This run uses the IHP SG13G2 PDK with a modified .lib file. The gates' delay, capacitance and power values were changed, so the results differ from those of the original IHP SG13G2. The other PDK files (.lef, .gds, wire RC) are unchanged.

`src/rtl/ofdm_ifft_reorder.sv`:
```
// ofdm_ifft_reorder: bit-reversal reorder buffer between the IFFT core and
// the cyclic-prefix adder. Two ping-pong banks of N samples. The writer
// fills a bank in bit-reversed address order. The reader drains full banks
// in natural order as a valid/sop/eop stream, with a 2-cycle latency from
// the completing eop beat.
// Optional feature macro: OFDM_REORDER_ERRCNT_EN (adds the err_count port).
module ofdm_ifft_reorder #(
    parameter int DATA_W = 22,
    parameter int LOG2N  = 6
) (
    input  logic              clk_clk,
    input  logic              reset_reset_n,
    input  logic [DATA_W-1:0] asi_in0_data,
    input  logic              asi_in0_valid,
    input  logic              asi_in0_startofpacket,
    input  logic              asi_in0_endofpacket,
    output logic [DATA_W-1:0] aso_out0_data,
    output logic              aso_out0_valid,
    output logic              aso_out0_startofpacket,
    output logic              aso_out0_endofpacket
`ifdef OFDM_REORDER_ERRCNT_EN
    ,
    output logic [7:0]        err_count
`endif
);

    localparam int N = 1 << LOG2N;
    localparam logic [LOG2N:0]   K_LAST = {1'b0, {LOG2N{1'b1}}};
    localparam logic [LOG2N-1:0] R_LAST = {LOG2N{1'b1}};

    typedef enum logic {W_IDLE, W_FILL} wr_state_t;
    typedef enum logic {R_IDLE, R_RUN}  rd_state_t;

    function automatic logic [LOG2N-1:0] bitrev(input logic [LOG2N-1:0] v);
        logic [LOG2N-1:0] res;
        for (int i = 0; i < LOG2N; i++) res[i] = v[LOG2N-1-i];
        return res;
    endfunction

    // Storage: bank index in the MSB of the address.
    logic [DATA_W-1:0] mem [0:2*N-1];

    logic [1:0]       full, full_nxt;
    wr_state_t        wr_state, wr_state_nxt;
    logic             wb;
    logic [LOG2N:0]   k, k_nxt;
    logic             k_last;
    logic             wr_en, wr_done, wr_full_eff;
    logic [LOG2N-1:0] wr_addr;

    rd_state_t        rd_state, rd_state_nxt;
    logic             rb;
    logic [LOG2N-1:0] r, r_nxt;
    logic             rd_go, rd_issue, rd_clear;

    assign k_last = (k == K_LAST);
    // Reader may start draining the bank it points at.
    assign rd_go  = full[rb];
    // A bank being released by the reader this cycle may be refilled at once.
    assign wr_full_eff = full[wb] & ~(rd_clear & (rb == wb));

    // Write FSM next state: legal beats advance k, malformed beats abort or restart.
    always_comb begin
        wr_state_nxt = wr_state;
        k_nxt        = k;
        wr_en        = 1'b0;
        wr_addr      = '0;
        wr_done      = 1'b0;
        if (asi_in0_valid) begin
            case (wr_state)
                W_IDLE: begin
                    // A one-beat packet can never be complete, so sop+eop is dropped.
                    if (asi_in0_startofpacket && !wr_full_eff && !asi_in0_endofpacket) begin
                        wr_en        = 1'b1;
                        k_nxt        = K_LAST'(1);
                        wr_state_nxt = W_FILL;
                    end
                end
                W_FILL: begin
                    wr_en = 1'b1;
                    if (asi_in0_startofpacket) begin
                        k_nxt = K_LAST'(1);
                    end else begin
                        wr_addr = bitrev(k[LOG2N-1:0]);
                        k_nxt   = k + 1'b1;
                        if (k_last || asi_in0_endofpacket) begin
                            wr_state_nxt = W_IDLE;
                            k_nxt        = '0;
                            wr_done      = k_last && asi_in0_endofpacket;
                        end
                    end
                end
                default: wr_state_nxt = W_IDLE;
            endcase
        end
    end

    // Write FSM state, fill counter and write bank pointer.
    always_ff @(posedge clk_clk or negedge reset_reset_n) begin
        if (!reset_reset_n) begin
            wr_state <= W_IDLE;
            k        <= '0;
            wb       <= 1'b0;
        end else begin
            // NOTE: sequential state uses non-blocking assignments so every
            // register samples the pre-edge values of the others.
            wr_state <= wr_state_nxt;
            k        <= k_nxt;
            if (wr_done) wb <= ~wb;
        end
    end

    // Sample RAM write port.
    always_ff @(posedge clk_clk) begin
        // NOTE: the RAM has no reset; full flags alone decide what is valid,
        // and a reset would prevent block-RAM inference.
        if (wr_en) mem[{wb, wr_addr}] <= asi_in0_data;
    end

    // Read FSM next state: address 0 is issued in the same cycle a full bank is seen.
    always_comb begin
        rd_state_nxt = rd_state;
        r_nxt        = r;
        rd_issue     = 1'b0;
        rd_clear     = 1'b0;
        case (rd_state)
            R_IDLE:  rd_issue = rd_go;
            R_RUN:   rd_issue = 1'b1;
            default: rd_issue = 1'b0;
        endcase
        if (rd_issue) begin
            if (r == R_LAST) begin
                rd_clear     = 1'b1;
                r_nxt        = '0;
                rd_state_nxt = full[~rb] ? R_RUN : R_IDLE;
            end else begin
                r_nxt        = r + 1'b1;
                rd_state_nxt = R_RUN;
            end
        end
    end

    // Read FSM state, address counter and read bank pointer.
    always_ff @(posedge clk_clk or negedge reset_reset_n) begin
        if (!reset_reset_n) begin
            rd_state <= R_IDLE;
            r        <= '0;
            rb       <= 1'b0;
        end else begin
            rd_state <= rd_state_nxt;
            r        <= r_nxt;
            if (rd_clear) rb <= ~rb;
        end
    end

    // Full flags: writer sets its bank, reader clears its bank; never the same bank together.
    always_comb begin
        full_nxt = full;
        if (rd_clear) full_nxt[rb] = 1'b0;
        if (wr_done)  full_nxt[wb] = 1'b1;
    end

    // Full flag register.
    always_ff @(posedge clk_clk or negedge reset_reset_n) begin
        if (!reset_reset_n) full <= '0;
        else                full <= full_nxt;
    end

    // Output stage: registered RAM read plus aligned qualifiers.
    always_ff @(posedge clk_clk or negedge reset_reset_n) begin
        if (!reset_reset_n) begin
            aso_out0_data          <= '0;
            aso_out0_valid         <= 1'b0;
            aso_out0_startofpacket <= 1'b0;
            aso_out0_endofpacket   <= 1'b0;
        end else begin
            if (rd_issue) aso_out0_data <= mem[{rb, r}];
            aso_out0_valid         <= rd_issue;
            aso_out0_startofpacket <= rd_issue && (r == '0);
            aso_out0_endofpacket   <= rd_issue && (r == R_LAST);
        end
    end

`ifdef OFDM_REORDER_ERRCNT_EN
    logic wr_err;
    // One event per discarded packet: overflow, sop+eop in idle, restart, early eop, missing eop.
    assign wr_err = asi_in0_valid &
                    ((wr_state == W_IDLE)
                        ? (asi_in0_startofpacket & (wr_full_eff | asi_in0_endofpacket))
                        : (asi_in0_startofpacket | (asi_in0_endofpacket ^ k_last)));

    // Saturating error counter.
    always_ff @(posedge clk_clk or negedge reset_reset_n) begin
        if (!reset_reset_n)                    err_count <= '0;
        else if (wr_err && err_count != 8'hFF) err_count <= err_count + 1'b1;
    end
`endif

endmodule

```
`config.mk`:
```
export PLATFORM = ihp-sg13g2
export DESIGN_NAME = ofdm_ifft_reorder
export DESIGN_NICKNAME = d
export VERILOG_FILES = /design/src/rtl/ofdm_ifft_reorder.sv
export SDC_FILE = /design/constraint.sdc
export NUM_CORES = 2
export LEC_CHECK = 0
export BUFFER_PORTS_ARGS = -buffer_cell sg13g2_buf_4
export CAP_MARGIN = 5
export CORE_MARGIN = 20
export CORE_UTILIZATION = 25
export DETAILED_ROUTE_END_ITERATION = 7
export GPL_ROUTABILITY_DRIVEN = 1
export LIB_FILES = /design/modified/sg13g2_stdcell_typ_1p20V_25C.lib
export SYNTH_ARGS = -nofsm -noshare
export SYNTH_HDL_FRONTEND = slang
export SYNTH_SLANG_ARGS = --single-unit
```
`constraint.sdc`:
```
create_clock -name clk_clk -period 2 [get_ports clk_clk]
set_input_delay 0.3 -clock clk_clk [delete_from_list [all_inputs] [get_ports clk_clk]]
set_output_delay 0.3 -clock clk_clk [all_outputs]
set_load 0.005 [all_outputs]
```
`ihp-sg13g2_excerpts/config.mk`:
```
# Some lines of ihp-sg13g2/config.mk
# A value set with ?= is a default, which the design's own settings replace.
export DONT_USE_CELLS += \
sg13g2_lgcp_1 \
sg13g2_sighold \
sg13g2_slgcp_1 \
sg13g2_dfrbp_2
export IO_PLACER_V ?= Metal2
export IO_PLACER_H ?= Metal3
export MIN_ROUTING_LAYER    ?= Metal2
export MAX_ROUTING_LAYER    ?= Metal5
```
`ihp-sg13g2_excerpts/tech.lef`:
```
# Some lines of ihp-sg13g2/lef/sg13g2_tech.lef
LAYER Metal2
  TYPE ROUTING ;
  DIRECTION VERTICAL ;
  PITCH 0.48 ;
  WIDTH 0.20 ;
END Metal2
LAYER Metal3
  TYPE ROUTING ;
  DIRECTION HORIZONTAL ;
  PITCH 0.42 ;
  WIDTH 0.20 ;
END Metal3
LAYER Metal4
  TYPE ROUTING ;
  DIRECTION VERTICAL ;
  PITCH 0.48 ;
  WIDTH 0.20 ;
END Metal4
LAYER Metal5
  TYPE ROUTING ;
  DIRECTION HORIZONTAL ;
  PITCH 0.42 ;
  WIDTH 0.20 ;
END Metal5
# Some lines of ihp-sg13g2/lef/sg13g2_stdcell.lef
SITE CoreSite
  CLASS CORE ;
  SIZE 0.48 BY 3.78 ;
END CoreSite
```
`ihp-sg13g2_excerpts/setRC.tcl`:
```
# Some lines of ihp-sg13g2/setRC.tcl
# Resistance in kohm and capacitance in pF, per um of wire. Final timing uses extracted values instead.
set_layer_rc -layer Metal2 -resistance 2.53519E-03 -capacitance 1.69121E-04
set_layer_rc -layer Metal3 -resistance 1.54329E-03 -capacitance 1.82832E-04
set_layer_rc -layer Metal4 -resistance 6.31424E-04 -capacitance 1.66454E-04
set_layer_rc -layer Metal5 -resistance 6.84051E-04 -capacitance 8.57431E-05
set_wire_rc -signal -resistance 2.07259E-03 -capacitance 1.73072E-04
set_wire_rc -clock -resistance 2.48603E-03 -capacitance 1.44812E-04
```
`ihp-sg13g2_excerpts/modified/cells.lib`:
```
/* modified .lib: these are not the original PDK's values */
/* Excerpt of the modified library that the flow read. Cells: for some kinds of gate, the type with
   the most total area after synthesis. It also covers part of the worst setup path after layout.
   Some of that path's arcs have their delay table, with only the index points near the path's slews
   and loads. Where several tables fit an arc's edges, the slowest sets its delay; tables that set
   no delay on this path are left out. Further tables are examples, with their first few index
   points only. Everything else is left out. */
/* /design/modified/sg13g2_stdcell_typ_1p20V_25C.lib (modified) */
library (sg13g2_stdcell_typ_1p20V_25C) {
  delay_model : table_lookup;
  capacitive_load_unit (1,pf);
  leakage_power_unit : "1pW";
  time_unit : "1ns";
  voltage_unit : "1V";
  nom_voltage : 1.2;
  power_lut_template (POWER_7x7ds1) {
    variable_1 : input_transition_time;
    variable_2 : total_output_net_capacitance;
  }
  lu_table_template (TIMING_DELAY_7x7ds1) {
    variable_1 : input_net_transition;
    variable_2 : total_output_net_capacitance;
  }
  power_lut_template (passive_POWER_7x1ds1) {
    variable_1 : input_transition_time;
  }
  cell (sg13g2_a22oi_1) {
    area : 10.8486;
    cell_leakage_power : 52.7687;
    pin (Y) {
      direction : "output";
      function : "!((A1*A2)+(B1*B2))";
      max_capacitance : 0.3;
      timing () {
        related_pin : "A1";
        timing_sense : negative_unate;
        timing_type : combinational;
        cell_rise (TIMING_DELAY_7x7ds1) {
          index_1 ("0.0186, 0.0966");
          index_2 ("0.001, 0.0234");
          values ( \
            "0.0421787, 0.144729", \
            "0.0639818, 0.170708" \
          );
        }
      }
    }
    pin (A1) {
      direction : "input";
      capacitance : 0.0026691;
    }
    pin (A2) {
      direction : "input";
      capacitance : 0.00266229;
    }
    pin (B1) {
      direction : "input";
      capacitance : 0.00261257;
    }
    pin (B2) {
      direction : "input";
      capacitance : 0.00259324;
    }
  }
  cell (sg13g2_and2_1) {
    area : 9.072;
    cell_leakage_power : 71.5572;
    pin (X) {
      direction : "output";
      function : "(A*B)";
      max_capacitance : 0.3;
      timing () {
        related_pin : "A";
        timing_sense : positive_unate;
        timing_type : combinational;
        cell_rise (TIMING_DELAY_7x7ds1) {
          index_1 ("0.0186, 0.0966, 0.174");
          index_2 ("0.001, 0.0234, 0.039");
          values ( \
            "0.0649715, 0.13238, 0.175209", \
            "0.0965175, 0.16488, 0.207635", \
            "0.117219, 0.186391, 0.229367" \
          );
        }
      }
    }
    pin (A) {
      direction : "input";
      capacitance : 0.00266969;
    }
    pin (B) {
      direction : "input";
      capacitance : 0.00266293;
    }
  }
  cell (sg13g2_buf_4) {
    area : 14.5152;
    cell_leakage_power : 134.942;
    pin (X) {
      direction : "output";
      function : "A";
      max_capacitance : 1.2;
      timing () {
        related_pin : "A";
        timing_sense : positive_unate;
        timing_type : combinational;
        cell_rise (TIMING_DELAY_7x7ds1) {
          index_1 ("0.0966, 0.174");
          index_2 ("0.001, 0.0936, 0.156");
          values ( \
            "0.0934265, 0.157164, 0.193512", \
            "0.117917, 0.183707, 0.219915" \
          );
        }
      }
      internal_power () {
        related_pin : "A";
        rise_power (POWER_7x7ds1) {
          index_1 ("0.0186, 0.0966, 0.174");
          index_2 ("0.001, 0.0936, 0.156");
          values ( \
            "0.0233201, 0.0256224, 0.0258056", \
            "0.0229784, 0.024584, 0.0249808", \
            "0.0233372, 0.0242557, 0.0245024" \
          );
        }
      }
    }
    pin (A) {
      direction : "input";
      capacitance : 0.00314683;
    }
  }
  cell (sg13g2_dfrbpq_1) {
    area : 48.9888;
    cell_leakage_power : 209.312;
    pin (Q) {
      direction : "output";
      function : "IQ";
      max_capacitance : 0.3;
      timing () {
        related_pin : "CLK";
        timing_sense : non_unate;
        timing_type : rising_edge;
        cell_rise (TIMING_DELAY_7x7ds1) {
          index_1 ("0.0186, 0.0966");
          index_2 ("0.001, 0.0234, 0.039");
          values ( \
            "0.121923, 0.172814, 0.2066", \
            "0.151229, 0.202568, 0.236445" \
          );
        }
      }
    }
    pin (CLK) {
      direction : "input";
      capacitance : 0.00299125;
      internal_power () {
        rise_power (passive_POWER_7x1ds1) {
          index_1 ("0.0186, 0.0966, 0.174");
          values ( \
            "0.0106049, 0.0102341, 0.0102594" \
          );
        }
      }
    }
    pin (D) {
      direction : "input";
      capacitance : 0.00153319;
    }
    pin (RESET_B) {
      direction : "input";
      capacitance : 0.00549359;
    }
    ff (IQ,IQN) {
      clear : "RESET_B'";
      clocked_on : "CLK";
      next_state : "D";
    }
  }
  cell (sg13g2_inv_1) {
    area : 5.4432;
    cell_leakage_power : 22.0511;
    pin (Y) {
      direction : "output";
      function : "!(A)";
      max_capacitance : 0.3;
      timing () {
        related_pin : "A";
        timing_sense : negative_unate;
        timing_type : combinational;
        cell_rise (TIMING_DELAY_7x7ds1) {
          index_1 ("0.0186, 0.0966, 0.174");
          index_2 ("0.001, 0.0234, 0.039");
          values ( \
            "0.0146009, 0.0602768, 0.0909773", \
            "0.0282817, 0.0904391, 0.122363", \
            "0.0351161, 0.114331, 0.149978" \
          );
        }
      }
    }
    pin (A) {
      direction : "input";
      capacitance : 0.00309685;
    }
  }
  cell (sg13g2_mux2_1) {
    area : 18.144;
    cell_leakage_power : 167.511;
    pin (X) {
      direction : "output";
      function : "(!S*A0)+(S*A1)";
      max_capacitance : 0.3;
      timing () {
        related_pin : "S";
        timing_sense : negative_unate;
        timing_type : combinational;
        when : "(A0 * !A1)";
        cell_rise (TIMING_DELAY_7x7ds1) {
          index_1 ("0.0186, 0.0966");
          index_2 ("0.001, 0.0234");
          values ( \
            "0.138674, 0.221765", \
            "0.178636, 0.261851" \
          );
        }
      }
      internal_power () {
        related_pin : "S";
        rise_power (POWER_7x7ds1) {
          index_1 ("0.0186, 0.0966");
          index_2 ("0.001, 0.0234");
          values ( \
            "0.00916754, 0.00955194", \
            "0.00907528, 0.0094402" \
          );
        }
      }
    }
    pin (A0) {
      direction : "input";
      capacitance : 0.00272494;
    }
    pin (A1) {
      direction : "input";
      capacitance : 0.00282692;
    }
    pin (S) {
      direction : "input";
      capacitance : 0.0049493;
    }
  }
  cell (sg13g2_nand2_1) {
    area : 7.2576;
    pin (Y) {
      direction : "output";
      function : "!(A*B)";
      max_capacitance : 0.3;
      timing () {
        related_pin : "B";
        timing_sense : negative_unate;
        timing_type : combinational;
        cell_fall (TIMING_DELAY_7x7ds1) {
          index_1 ("0.0186, 0.0966, 0.174");
          index_2 ("0.001, 0.0234, 0.039");
          values ( \
            "0.0276981, 0.101258, 0.151569", \
            "0.0471586, 0.130397, 0.181327", \
            "0.0584372, 0.155124, 0.208562" \
          );
        }
      }
    }
    pin (A) {
      direction : "input";
      capacitance : 0.00288593;
    }
    pin (B) {
      direction : "input";
      capacitance : 0.00297812;
    }
  }
  cell (sg13g2_nand2b_1) {
    area : 9.072;
    cell_leakage_power : 92.605;
    pin (Y) {
      direction : "output";
      function : "!(!A_N*B)";
      max_capacitance : 0.3;
    }
    pin (A_N) {
      direction : "input";
      capacitance : 0.00224218;
    }
    pin (B) {
      direction : "input";
      capacitance : 0.00302537;
    }
  }
  cell (sg13g2_nor2_1) {
    area : 7.2576;
    cell_leakage_power : 43.1202;
    pin (Y) {
      direction : "output";
      function : "!(A+B)";
      max_capacitance : 0.3;
    }
    pin (A) {
      direction : "input";
      capacitance : 0.00304068;
    }
    pin (B) {
      direction : "input";
      capacitance : 0.00291906;
    }
  }
  cell (sg13g2_nor2b_2) {
    area : 12.7008;
    pin (Y) {
      direction : "output";
      function : "!(A+!B_N)";
      max_capacitance : 0.6;
      timing () {
        related_pin : "B_N";
        timing_sense : positive_unate;
        timing_type : combinational;
        cell_rise (TIMING_DELAY_7x7ds1) {
          index_1 ("0.0186, 0.0966");
          index_2 ("0.001, 0.0468, 0.078");
          values ( \
            "0.058918, 0.160487, 0.227835", \
            "0.087438, 0.189095, 0.256657" \
          );
        }
      }
    }
    pin (A) {
      direction : "input";
      capacitance : 0.00567165;
    }
    pin (B_N) {
      direction : "input";
      capacitance : 0.00268047;
    }
  }
  cell (sg13g2_o21ai_1) {
    area : 9.072;
    cell_leakage_power : 88.648;
    pin (Y) {
      direction : "output";
      function : "!((A1+A2)*B1)";
      max_capacitance : 0.3;
      timing () {
        related_pin : "A1";
        timing_sense : negative_unate;
        timing_type : combinational;
        cell_rise (TIMING_DELAY_7x7ds1) {
          index_1 ("0.0186, 0.0966, 0.174");
          index_2 ("0.001, 0.0234, 0.039");
          values ( \
            "0.0835519, 0.279534, 0.41373", \
            "0.119185, 0.32004, 0.45459", \
            "0.142355, 0.354706, 0.489749" \
          );
        }
      }
    }
    pin (A1) {
      direction : "input";
      capacitance : 0.00343898;
    }
    pin (A2) {
      direction : "input";
      capacitance : 0.00340741;
    }
    pin (B1) {
      direction : "input";
      capacitance : 0.00327382;
    }
  }
  cell (sg13g2_or2_1) {
    area : 9.072;
    cell_leakage_power : 42.5112;
    pin (X) {
      direction : "output";
      function : "(A+B)";
      max_capacitance : 0.3;
      timing () {
        related_pin : "A";
        timing_sense : positive_unate;
        timing_type : combinational;
        cell_rise (TIMING_DELAY_7x7ds1) {
          index_1 ("0.0186, 0.0966");
          index_2 ("0.001, 0.0234, 0.039");
          values ( \
            "0.049039, 0.106437, 0.144223", \
            "0.0813714, 0.139224, 0.177057" \
          );
        }
      }
    }
    pin (A) {
      direction : "input";
      capacitance : 0.00306125;
    }
    pin (B) {
      direction : "input";
      capacitance : 0.00284843;
    }
  }
  cell (sg13g2_tiehi) {
    area : 7.2576;
    cell_leakage_power : 21.4845;
    pin (L_HI) {
      direction : "output";
      function : "1";
    }
  }
  cell (sg13g2_xnor2_1) {
    area : 14.5152;
    cell_leakage_power : 95.4358;
    pin (Y) {
      direction : "output";
      function : "!(A^B)";
      max_capacitance : 0.3;
      timing () {
        related_pin : "A";
        timing_sense : non_unate;
        timing_type : combinational;
        cell_rise (TIMING_DELAY_7x7ds1) {
          index_1 ("0.0186, 0.0966");
          index_2 ("0.001, 0.0234, 0.039");
          values ( \
            "0.0576599, 0.1976, 0.292928", \
            "0.0868541, 0.231698, 0.327412" \
          );
        }
      }
    }
    pin (A) {
      direction : "input";
      capacitance : 0.00556557;
    }
    pin (B) {
      direction : "input";
      capacitance : 0.00503743;
    }
  }
}
```
The following results are with the modified .lib, not the original.
---- Cells and area after synthesis, for the excerpt's cell types ----
cells by type
  library cell                   count  total area (µm²)
  dfrbpq_1                       2,860  140,108.0
  mux2_1                         3,059  55,502.5
  buf_4                          414    6,009.3
  o21ai_1                        546    4,953.3
  nand2b_1                       444    4,028.0
  a22oi_1                        190    2,061.2
  nand2_1                        267    1,937.8
  nor2_1                         123    892.7
  and2_1                         32     290.3
  inv_1                          46     250.4
  or2_1                          17     154.2
  xnor2_1                        7      101.6
  nor2b_2                        1      12.7
  tiehi                          1      7.3
  types not in the excerpt (23)  1,727  29,008.6
  total                          9,734  245,317.8

---- Cell delays on the worst setup path of the routed design ----
Extracted parasitics: loads include the wires, and delays are computed at the effective capacitance, not at the whole load.
start of the path
  path kind ............................... input port to flip-flop
  arrival at the input port ............... 0.3000 ns
arc by arc
  library cell   timing arc  transitions  wire delay to the input (ns)  slew at the input (ns)  fanout  output load (pF)  arc delay (ns)
  dlygate4sd3_1  A->X        rise->rise   0.0010                        0.0019                  1       0.0436            0.3905
  buf_4          A->X        rise->rise   0.0030                        0.1557                  5       0.0257            0.1293
  nor2b_2        B_N->Y      rise->rise   0.0006                        0.0387                  3       0.0117            0.0900
  nand2_1        B->Y        rise->fall   0.0001                        0.0495                  2       0.0073            0.0573
  buf_1          A->X        fall->fall   0.0001                        0.0504                  7       0.0331            0.1190
  nor3_1         B->Y        fall->rise   0.0001                        0.0897                  2       0.0174            0.1814
  buf_1          A->X        rise->rise   0.0001                        0.1865                  3       0.0539            0.2138
  buf_2          A->X        rise->rise   0.0004                        0.1862                  5       0.0899            0.2057
  nand2_1        A->Y        rise->fall   0.0034                        0.1576                  7       0.0637            0.2856
  buf_2          A->X        fall->fall   0.0008                        0.2904                  5       0.0458            0.1762
  mux2_1         S->X        fall->rise   0.0011                        0.0740                  1       0.0071            0.1896
at the end point
  data arrival time ....................... 2.3491 ns
  required time ........................... 2.2671 ns
  slack ................................... -0.0820 ns

The following results are with the modified .lib, not the original.
==> flow_summary.toml <==
[floorplanning]
start_util = 0.251
die-area_um2 = 1060000
nWellTaps = 0
fp.dieW_mm = 1.03
die_h_mm = 1.03
core_area_um2 = 977000
rows = 261
io_pins = 52

[clock_tree]
cts.clk_slew.worst_paths_ps = 20
cts_tree = "done"
ctsRootBufferMaster = "buf_16"
clockBufferDepth = 4
htreeDepth = 6
cts_buffers = 432
worstSkewPairLatency_ps = 370
clock-sinks = 2860

[power_and_ir_drop]
p_leak_nw = 16900
power.density_nw_per_um2 = 474
power_w = 0.139
vdd_drop_max_mv = 15.1

[placed_design]
gp_congestion = 0.501
dp_hpwl_mm = 486
dpl_cell_area_um2 = 270000
post-place-cells = 13600
port_buffers = 51

[global_route]
grt_pass1_vias = 92100
grt_overflow_total = 0
grt_pass1_wl_mm = 853
grt_max_degree = 9
antenna_found_initial = 16
grtUsageTotal = 0.0721

[synthesis]
synth-seq-cells = 2860
syn_avg_cell_area_um2 = 25.2
yosysWarnings = 1
synth_area_um2 = 245000
ys_seq_area_frac = 0.571
syn-instance-count = 9734
synth_ff_type = "dfrbpq_1"
synth_cell_types = 37

[run_status]
violations = "fanout limit, setup timing"
outcome = "complete, but fails checks"

[critical_path]
critPathLaunchType = "input port"
arrival_ps = 2350
worstPathRequired_ps = 2270
crit_fanout = 7
path_class = "input port to flip-flop"
setup.worst_path.end_class = "flip-flop"

[drt]
drt_first_iter_violations = 6005
drt-total-wl_mm = 621
routedWlPerCell_um = 44.1
dr.pass1.iters = 5
drc = 0
viasPerCell = 6.25
ant_nets = 0
route.vias.total = 87900

[timing]
timing.hold.ws_ps = 150
setup_ws_ps = -82.1
period_share = 1.04
setup_viol = 103
worst_slew_pin_slew_ps = 602
fin_skew_ps = 19.0
drv_fanout = 5
slew_viol_final = 0
rsz0062_at_grt = "true"
hold_violations = 0
max_freq_ghz = 0.480
relSlewSlack = 0.760
min_period_ps = 2080

[cells_and_area]
multiInputGateArea_um2 = 91900
drive_above_1_share = 0.0981
area.sequential_um2 = 140000
fin_nets = 14000
fin_area_um2 = 292000
syn_to_final_growth_pct = 19.0
final_cells = 14100
nFillCells = 62100

[worst_hold_path]
hold_path_class = "input port to flip-flop"

[flow_run]
drv_cap = 0
-- routing by layer --
layer / GRT usage / up-vias / part of all wire / wire (µm)
Metal2: 0.166 / 41900 / 0.50 / 307000
Metal1: - / 43600 / - / -
Metal3: 0.123 / 2253 / 0.47 / 290000
Metal4: 0.00207 / 73 / 0.036 / 22300
Metal5: 0.000353 / - / 0.0020 / 1230
-- worst max-delay path, stage by stage --
cell and delay [ps]:
dlygate4sd3_1 390, buf_4 130, nor2b_2 90, nand2_1 60
buf_1 120, nor3_1 180, buf_1 210, buf_2 210
nand2_1 290, buf_2 180, mux2_1 190
-- state kept, by name, summed over array words and instances, names as in the netlist --
register	cells
r	6
full	2
mem	2816
wr_state	1
aso_out0_startofpacket	1
aso_out0_endofpacket	1
wb	1
aso_out0_valid	1
aso_out0_data	22
rd_state	1
rb	1
k	7
-- cells by family (layout without fill, tap and decap cells) --
logic type                count (synthesis)  in the layout  share of synthesized area
AOI/OAI and AO/OA                      1027           1027                     0.0422
xor gates and xnor gates                  8              8                   0.000473
buffers and inverters                  1211           2703                     0.0552
DFF                                    2860           2860                      0.571
muxes                                  3471           3471                      0.290
other                                     1           2842                  0.0000296
and+or+nand+nor                        1156           1156                     0.0408
-- synthesized netlist by cell type (31+ instances only) --
cell type | count | share of area
buf_4 | 414 | 0.024
nand4_1 | 34 | 0.0015
buf_8 | 76 | 0.0073
and2_1 | 32 | 0.0012
a21oi_1 | 163 | 0.0060
nor2b_1 | 31 | 0.0011
nor3_1 | 65 | 0.0024
o21ai_1 | 546 | 0.020
mux4_1 | 412 | 0.064
dfrbpq_1 | 2860 | 0.57
a22oi_1 | 190 | 0.0084
mux2_1 | 3059 | 0.23
a221oi_1 | 125 | 0.0074
buf_1 | 409 | 0.012
nand3_1 | 95 | 0.0035
nand2_1 | 267 | 0.0079
inv_1 | 46 | 0.0010
nand2b_1 | 444 | 0.016
buf_2 | 261 | 0.0097
nor2_1 | 123 | 0.0036
-- what timing repair did --
action / in CTS / in global routing
resized for setup: 96 / 106
hold endpoints to repair: 6 / 0
hold buffers: 3 / 0
pin swaps: 18 / 28
setup buffers: 7 / 4
setup endpoints to repair: 66 / 54
gates cloned: 0 / 0
-- power by group --
group,internal (W),total (W),switching [W]
combinational,0.000599,0.00241,0.00181
sequential,0.0750,0.0752,0.000180
clock,0.0434,0.0609,0.0175
-- through the flow --
stage                     setup WS, ps   util  TNS (ps)
after floorplan                    635      -         0
after global placement            -577  0.276    -12470
after detailed placement          -557  0.276    -11070
after CTS                        -1.52  0.298     -1.52
after global routing             -52.7  0.299      -203
final                            -82.1  0.299     -2840
-- area by class of cell --
type | count | area share
Multi-Input combinational cell | 5662 | 0.315
Inverter | 48 | 0.000938
Tie cell | 2816 | 0.0700
Clock inverter | 2 | 0.0000621
Timing Repair Buffer | 2194 | 0.0628
Antenna cell | 26 | 0.000485
Sequential cell | 2860 | 0.480
Clock buffer | 459 | 0.0711
-- path summary, 6_finish.rpt --
check / from / endpoint / slack (ps) / cells after the start
min reg2reg: aso_out0_data[13] / aso_out0_data[13] / 230 / 2
max reg2reg: r[3] / aso_out0_data[6] / 10 / 11
max: asi_in0_valid / mem[124][11] / -80 / 11
min: asi_in0_endofpacket / wr_state / 150 / 4
min in group asynchronous: reset_reset_n / aso_out0_valid / 440 / 2
max in group asynchronous: reset_reset_n / aso_out0_data[3] / 900 / 4
-- layout by cell type, fill, tap and decap left out, types with 59 or more instances in the layout --
| cell type | n |
|---|---|
| mux2_1 | 3054 |
| dfrbpq_1 | 2857 |
| tiehi | 2816 |
| buf_1 | 1330 |
| buf_2 | 740 |
| o21ai_1 | 546 |
| buf_16 | 459 |
| nand2b_1 | 444 |
| mux4_1 | 412 |
| nand2_1 | 264 |
| a22oi_1 | 190 |
| a21oi_1 | 152 |
| a221oi_1 | 125 |
| nor2_1 | 118 |
| buf_4 | 107 |
| nand3_1 | 95 |
| nor3_1 | 59 |
(Power assumes the default switching activity.)
